[config.mk]
export PLATFORM = asap7
export DESIGN_NAME = risc16_prog_loader
export DESIGN_NICKNAME = d
export VERILOG_FILES = /design/src/rtl/risc16_pkg.sv /design/src/rtl/risc16_word_asm.sv /design/src/rtl/risc16_prog_loader.sv
export SDC_FILE = /design/constraint.sdc
export NUM_CORES = 1
export LEC_CHECK = 0
export ABC_AREA = 1
export ABC_CLOCK_PERIOD_IN_PS = 640
export BUFFER_PORTS_ARGS = -buffer_cell BUFx2_ASAP7_75t_R
export CORE_ASPECT_RATIO = 0.75
export CORE_MARGIN = 1
export CORE_UTILIZATION = 25
export CORNER = TC
export CTS_BUF_LIST = BUFx8_ASAP7_75t_R
export DETAILED_ROUTE_END_ITERATION = 16
export SYNTH_ARGS = -nofsm -noshare
export SYNTH_HDL_FRONTEND = slang
export SYNTH_SLANG_ARGS = --single-unit
[constraint.sdc]
# times in ps, capacitances in fF
create_clock -name clk -period 640 [get_ports clk]
set_input_delay 32 -clock clk [delete_from_list [all_inputs] [get_ports clk]]
set_output_delay 32 -clock clk [all_outputs]
set_load 5 [all_outputs]
[src/rtl/risc16_pkg.sv]
// Shared constants for the RISC16 core and its program loader.
package risc16_pkg;

  localparam int MEM_DEPTH = 256;

  localparam logic [7:0] SYNC_BYTE_DEF = 8'hA5;

  localparam logic TGT_INSTR = 1'b0;
  localparam logic TGT_DATA  = 1'b1;

  typedef logic [3:0] state_t;

  localparam state_t ST_IDLE = 4'd0;
  localparam state_t ST_TGT  = 4'd1;
  localparam state_t ST_ADDR = 4'd2;
  localparam state_t ST_CNT  = 4'd3;
  localparam state_t ST_HI   = 4'd4;
  localparam state_t ST_LO   = 4'd5;
  localparam state_t ST_WR   = 4'd6;
  localparam state_t ST_CHK  = 4'd7;
  localparam state_t ST_ERR  = 4'd8;

endpackage

[src/rtl/risc16_word_asm.sv]
// Pairs payload bytes into big-endian 16-bit words and keeps a running XOR
// over every payload byte.
module risc16_word_asm (
  input  logic        clk,
  input  logic        rst_n,
  input  logic [7:0]  data_in,
  input  logic        accept,
  input  logic        clear,
  output logic [15:0] word,
  output logic        word_valid,
  output logic [7:0]  checksum
);

  logic       phase;
  logic [7:0] hi;

  always_ff @(posedge clk or negedge rst_n) begin
    if (!rst_n) begin
      phase      <= 1'b0;
      hi         <= 8'd0;
      word       <= 16'd0;
      word_valid <= 1'b0;
      checksum   <= 8'd0;
    end else begin
      word_valid <= 1'b0;
      if (clear) begin
        phase    <= 1'b0;
        checksum <= 8'd0;
      end else if (accept) begin
        checksum <= checksum ^ data_in;
        if (!phase) begin
          hi    <= data_in;
          phase <= 1'b1;
        end else begin
          word       <= {hi, data_in};
          word_valid <= 1'b1;
          phase      <= 1'b0;
        end
      end
    end
  end

endmodule

[src/rtl/risc16_prog_loader.sv]
// Byte-stream frame loader: writes words into instruction/data memory and
// holds the core stalled until a checksum-verified run frame arrives.
//   IDLE wait for SYNC | TGT/ADDR/CNT header | HI/LO payload | WR write strobe
//   CHK verify XOR     | ERR bad frame or timeout, wait for SYNC
module risc16_prog_loader
  import risc16_pkg::*;
#(
  parameter int         ADDR_W    = 8,
  parameter logic [7:0] SYNC_BYTE = SYNC_BYTE_DEF,
  parameter int         TIMEOUT   = 50000
) (
  input  logic              clk,
  input  logic              rst_n,
  input  logic [7:0]        rx_data,
  input  logic              rx_valid,
  output logic              rx_ready,
  output logic              wr_en,
  output logic              wr_sel,
  output logic [ADDR_W-1:0] wr_addr,
  output logic [15:0]       wr_data,
  output logic              cpu_run,
  output logic              done,
  output logic              err
);

  localparam int CNT_W = ADDR_W + 1;
  localparam int TMO_W = $clog2(TIMEOUT + 1);
  localparam logic [TMO_W-1:0] TMO_LAST = TMO_W'(TIMEOUT - 1);

  state_t            state;
  logic              run_flag;
  logic [ADDR_W-1:0] addr;
  logic [CNT_W-1:0]  remain;
  logic [TMO_W-1:0]  tmo_cnt;
  logic [7:0]        checksum;
  logic              xfer;
  logic              asm_accept;
  logic              asm_clear;
  logic              tmo_active;
  logic              tmo_hit;

  assign xfer       = rx_valid && rx_ready;
  assign asm_accept = xfer && (state == ST_HI || state == ST_LO);
  assign asm_clear  = xfer && (state == ST_CNT);
  assign tmo_active = (state == ST_TGT) || (state == ST_ADDR) || (state == ST_CNT) ||
                      (state == ST_HI)  || (state == ST_LO)   || (state == ST_CHK);
  assign tmo_hit    = tmo_active && !xfer && (tmo_cnt == TMO_LAST);

  // The address register advances at the end of WR, so it is the write address.
  assign wr_addr = addr;

  risc16_word_asm u_asm (
    .clk        (clk),
    .rst_n      (rst_n),
    .data_in    (rx_data),
    .accept     (asm_accept),
    .clear      (asm_clear),
    .word       (wr_data),
    .word_valid (wr_en),
    .checksum   (checksum)
  );

  always_ff @(posedge clk or negedge rst_n) begin
    if (!rst_n) begin
      state    <= ST_IDLE;
      rx_ready <= 1'b1;
      wr_sel   <= TGT_INSTR;
      run_flag <= 1'b0;
      addr     <= '0;
      remain   <= '0;
      tmo_cnt  <= '0;
      cpu_run  <= 1'b0;
      done     <= 1'b0;
      err      <= 1'b0;
    end else begin
      done     <= 1'b0;
      rx_ready <= !(state == ST_LO && xfer);

      if (xfer || !tmo_active) tmo_cnt <= '0;
      else                     tmo_cnt <= tmo_cnt + TMO_W'(1);

      case (state)
        ST_IDLE: begin
          if (xfer && rx_data == SYNC_BYTE) begin
            cpu_run <= 1'b0;
            state   <= ST_TGT;
          end
        end
        ST_TGT: begin
          if (xfer) begin
            wr_sel   <= rx_data[0];
            run_flag <= rx_data[7];
            state    <= ST_ADDR;
          end
        end
        ST_ADDR: begin
          if (xfer) begin
            addr  <= ADDR_W'(rx_data);
            state <= ST_CNT;
          end
        end
        ST_CNT: begin
          if (xfer) begin
            remain <= (rx_data == 8'd0) ? (CNT_W'(1) << ADDR_W) : CNT_W'(rx_data);
            state  <= ST_HI;
          end
        end
        ST_HI: if (xfer) state <= ST_LO;
        ST_LO: if (xfer) state <= ST_WR;
        ST_WR: begin
          addr   <= addr + ADDR_W'(1);
          remain <= remain - CNT_W'(1);
          state  <= (remain == CNT_W'(1)) ? ST_CHK : ST_HI;
        end
        ST_CHK: begin
          if (xfer) begin
            if (rx_data == checksum) begin
              done  <= 1'b1;
              state <= ST_IDLE;
              if (run_flag) cpu_run <= 1'b1;
            end else begin
              err   <= 1'b1;
              state <= ST_ERR;
            end
          end
        end
        ST_ERR: begin
          if (xfer && rx_data == SYNC_BYTE) begin
            err   <= 1'b0;
            state <= ST_TGT;
          end
        end
        default: state <= ST_IDLE;
      endcase

      if (tmo_hit) begin
        err   <= 1'b1;
        state <= ST_ERR;
      end
    end
  end

endmodule
**After elaboration in Yosys (flattened, before gate mapping)**

Cells that the tools add are included.

- Register bits after elaboration: 77
- Bits of input ports: 11
- Output and inout bits: 30
- Logic and storage cells: 118

- Add/sub/neg operators: 3
- Equality and inequality tests: 27
- Muxes and demuxes: 37
- Bitwise logic cells: 3
- Reductions and logical operators: 33

Operator list:

| kind | number |
|---|---|
| $mux W4 | 9 |
| $pmux W4 S8 | 1 |
| $mux W8 | 3 |
| $ne A3 B3 Y1 const B | 8 |
| $mux W9 | 2 |
| $pmux W9 S2 | 1 |
| $add A16 B1 Y16 const B | 1 |
| $eq A16 B16 Y1 const B | 1 |
| $eq A4 B3 Y1 const B | 4 |
| $mux W1 | 16 |
| $mux W16 | 1 |
| $pmux W8 S2 | 1 |
| $ne A2 B2 Y1 const B | 5 |
| $eq A9 B1 Y1 const B | 1 |
| $sub A9 B1 Y9 const B | 1 |
| $add A8 B1 Y8 const B | 1 |
| $eq A4 B2 Y1 const B | 2 |
| $eq A8 B8 Y1 | 1 |
| $eq A8 B8 Y1 const B | 1 |
| $logic_not A8 Y1 | 1 |
| $reduce_bool A2 Y1 | 4 |
| $xor A8 B8 Y8 | 1 |
| $logic_and A1 B1 Y1 | 7 |
| $logic_or A1 B1 Y1 | 7 |
| other kinds (16) | 23 |

**Logic depth before layout (Yosys ltp)**

- Word-level depth: 10
- Gate-level depth with buffers: 10
- Gate-level depth less buffers: 9

**By module**

From an unflattened synthesis, not the netlist that was laid out.

- Cells, all modules: 550
- Area, all modules: 73.192 um^2

Modules (own cells, without submodules):

| module | times used | cells each | area each (um^2) | seq. area each (um^2) |
|---|---|---|---|---|
| risc16_prog_loader | 1 | 362 | 45.971 | 16.300 |
| risc16_word_asm | 1 | 188 | 27.221 | 12.889 |

**Worst setup path before layout**

No wires, ideal clock.

- Kind: flip-flop to flip-flop
- Start point: register state[3]
- End point: register state[3]
- Library setup time: 26.8 ps
- Data arrival time: 258.7 ps
- Data required time: 613.2 ps
- Slack: 354.5 ps
- Stages on the path, launching flop included: 8
- Buffers on the path: 0
- Clock period less this slack: 285.5 ps
- Cell sequence: DFFASRHQNx1 NAND2x2 INVx3 NAND2x1 AOI21x1 NAND3x1 OAI21x1 OAI21x1

- Word-level cells in the longest chain between the ends: 10
- Elaborated cells between the ends (all ways): 27
- Those cells by class: eq/ne (15); mux (2); reduce/logical (10)

Ends and longest elaborated chain:

| what | line | source |
|---|---|---|
| from (decl) | risc16_prog_loader.sv:30 | `state_t state;` |
| from (signal assigned) | risc16_prog_loader.sv:113 | `state <= (remain == CNT_W'(1)) ? ST_CHK : ST_HI;` |
| $eq A4 B1 Y1 or $eq A4 B2 Y1 (tied branches) | risc16_prog_loader.sv:45, risc16_prog_loader.sv:82 |  |
| $logic_or A1 B1 Y1 (3 in series) | risc16_prog_loader.sv:45 | `assign tmo_active = (state == ST_TGT) \|\| (state == ST_ADDR) \|\| (state == ST_CNT) \|\|` |
| $logic_or A1 B1 Y1 (2 in series) | risc16_prog_loader.sv:46 | `(state == ST_HI) \|\| (state == ST_LO) \|\| (state == ST_CHK);` |
| $logic_and A1 B1 Y1 (2 in series) | risc16_prog_loader.sv:47 | `assign tmo_hit = tmo_active && !xfer && (tmo_cnt == TMO_LAST);` |
| $ne A3 B3 Y1 (no line) or $ne A3 B1 Y1 (tied branches) | - |  |
| $reduce_and A7 Y1 (no line) | - |  |

Parallel ways exist; a longest one is shown, timed or not.
A chain may end at the register's enable or synchronous reset.

**Worst setup path in the final report**

- Start point: register state[3]
- End point: register state[1]

Same word-level chain as after synthesis.

==> summary.txt <==
Run status
  • Status: finished, final reports clean

Layout
  • Fillers: 1,202
  • Fraction of final layout cells with drive strength greater than 1: 21.2%
  • Area Growth Syn to Fin: 16.4%
  • Core Util, Final: 29.9%
  • Ant diodes: 0
  • Layout net count: 610
  • Most frequent cells in the layout: DFFASRHQNx1 (77), TIEHIx1 (77), NOR2x1 (72)

Clocking
  • CTS buffer count: 9
  • Clock-pin slew on the worst setup and hold paths: 21 ps
  • H-tree levels: 3
  • Post-cts hold buffer count: 0
  • Num Clock Sinks: 77
  • CTS tree: done
  • Clock tree buffer depth: 2
  • Worst skew pair latency: 56 ps
  • Clock root buffer: BUFx8
  • Setup Fix Bufs, Post-CTS: 0
  • Resized cells post-CTS: 0

Synth
  • Count of unique library cells instantiated by Yosys: 32
  • Mapped Cells: 483
  • Synthesized flop and latch total: 77
  • Avg Cell Area, Syn: 0.137 um^2
  • Yosys warning count: 1
  • Sequential share of the synthesized area: 44.2%
  • Mapped cell area: 66.0 um^2

Min path
  • Hold WC Path Type: in -> async

Setup path
  • CP max stage delay: 95 ps
  • Kind of cell adding the most delay to the critical path: simple AND/OR/NAND/NOR gates
  • Critical Path Most Common Cell: NAND2x1
  • CP required: 689 ps
  • Worst Setup End Kind: flop
  • CP Max Fanout: 18
  • Crit-path cells: NAND2x2 -> INVx3 -> NAND2x1 -> AOI21x1 -> NAND3x1 -> OAI21x1 -> NAND2x1 -> NAND2x1
  • Slowest cell on crit path: DFFASRHQNx1
  • Worst EP arrival: 395 ps
  • Worst Path Buf+Inv: 1
  • Startpoint Class: flop
  • Kind of critical path: reg -> reg

Global route
  • Wire length of the first global-routing pass: 2.01 mm
  • Pin count of the biggest net entering global routing: 47
  • Number of global-route vias before repair: 3,920
  • Grt ovf: 0
  • Total Routing Usage GR: 4.65%

STA
  • Max_slew headroom: 28.7%
  • Hold WS: 6.45 ps
  • Fmax achieved: 2890 MHz
  • Final setup fails: 0
  • Fin. max-slew vios: 0
  • Tmin final: 346 ps
  • Worst-Margin Slew: 228 ps
  • Final hold violations: 0
  • Unrepaired setup endpoints after global routing: no
  • Setup tns final: 0 ps
  • Final setup skew: 4.66 ps
  • Final period util: 54.1%

Route
  • Detailed Routing Iterations Pass 1: 3
  • Wire per inst: 1.75 um
  • DRC Markers: 0
  • Antenna-violating nets left: 0
  • Drt first-iter violations: 74
  • Total wire length: 1.23 mm
  • Via Count: 4,438
  • Via/cell ratio: 6.29

Floorplan
  • Row count: 51
  • Die width: 20.8 um
  • Ports: 41
  • DIE AREA: 334 um^2
  • Die height: 16.1 um
  • Initial Utilization: 25.7%
  • Core area: 257 um^2

Pwr
  • Pleak: 0.0479 uW
  • Peak VDD IR: 2.05 mV
  • Total power: 714 uW
  • Pwr/cell area: 9300 mW/mm^2

Placed design
  • IO Port Bufs: 40
  • Placer congestion estimate: 0.558
  • Detailed Place HPWL: 910 um

Job
  • Number of max-cap violations: 0
==> kinds of logic after synthesis <==
group | synth area share (%)
AND/OR/NAND/NOR | 27.7
other | 0.0663
buffers and inverters | 7.16
AO/OA/AOI/OAI | 18.4
flip-flops | 44.2
XOR/XNOR | 2.43
==> power breakdown <==
group          total (uW)  internal [uW]  leakage, uW  switching (uW)
Combinational         346            139       0.0321             207
Sequential            253            203       0.0128            49.9
Clock                 115           54.4      0.00300            60.9
Total                 714            397       0.0479             317
==> final cells by class <==
class / instances / area (um^2) / share of cell area (%)
Multi-Input combinational cell: 317 / 32.0 / 41.7
Sequential cell: 77 / 29.2 / 38.0
Inverter: 75 / 3.48 / 4.54
Tie cell: 77 / 3.37 / 4.38
Timing Repair Buffer: 42 / 3.09 / 4.02
Tap cell: 102 / 2.97 / 3.87
Clock buffer: 9 / 1.57 / 2.05
Clock inverter: 7 / 1.11 / 1.44
==> per-layer routing <==
layer	vias up	share of wire, %	global-route usage (%)	routed length [um]
M1	1702	-	-	-
M7	-	0	0	0
M5	0	2.3	1.35	28
M2	2537	46	12.0	566
M4	27	7.6	1.49	94
M3	172	44	8.09	544
M6	0	0	0	0
==> synthesized netlist by cell type, drive strengths merged <==
master	n	share of area, %
OAI22	8	1.8
OA211	5	0.88
BUF	13	1.9
OR3	9	1.2
OR5	1	0.18
AOI22	2	0.44
TIEHI	1	0.066
DFFASRHQN	77	44
INV	75	5.3
AO21	36	4.8
AOI21	16	2.8
OA21	20	3.1
AND2	16	2.1
AO22	1	0.20
AND4	2	0.31
NOR2	75	10
AND3	25	3.3
OAI21	20	3.5
NAND3	7	1.7
NOR3	4	0.97
XOR2	10	2.4
AOI211	1	0.27
OA22	3	0.66
NAND2	56	7.7
==> metrics by stage <==
step	cells	instance area, um^2	setup slack, ps
final	706	76.8	294
after global placement	690	74.2	301
after floorplan	559	69.3	354
after CTS	706	76.8	294
after global routing	706	76.8	278
after detailed placement	690	74.2	297
==> registers in the layout, indices dropped and copies added (netlist names) <==
signal            count
cpu_run               1
done                  1
err                   1
remain                9
run_flag              1
rx_ready              1
state                 4
tmo_cnt              16
u_asm.checksum        8
u_asm.hi              8
u_asm.phase           1
u_asm.word           16
u_asm.word_valid      1
wr_addr               8
wr_sel                1
==> worst register-to-register path, stage delays in order (launching register included) <==
cell	delay, ps
DFFASRHQNx1	95
NAND2x2	44
INVx3	14
NAND2x1	15
AOI21x1	54
NAND3x1	53
OAI21x1	31
NAND2x1	24
NAND2x1	11
==> worst paths after layout <==
path	start	to	slack (ps)	cells past startpoint
hold reg to reg	u_asm.checksum[6]	u_asm.checksum[6]	57	1
setup reg to reg	state[3]	state[1]	294	8
hold / removal	rst_n	u_asm.checksum[2]	6	1
setup / recovery	state[3]	state[1]	294	8
max in group asynchronous	rst_n	u_asm.checksum[5]	479	2
min in group clk	rx_data[6]	u_asm.word[6]	7	2
Power figures use the tool's default switching activity.
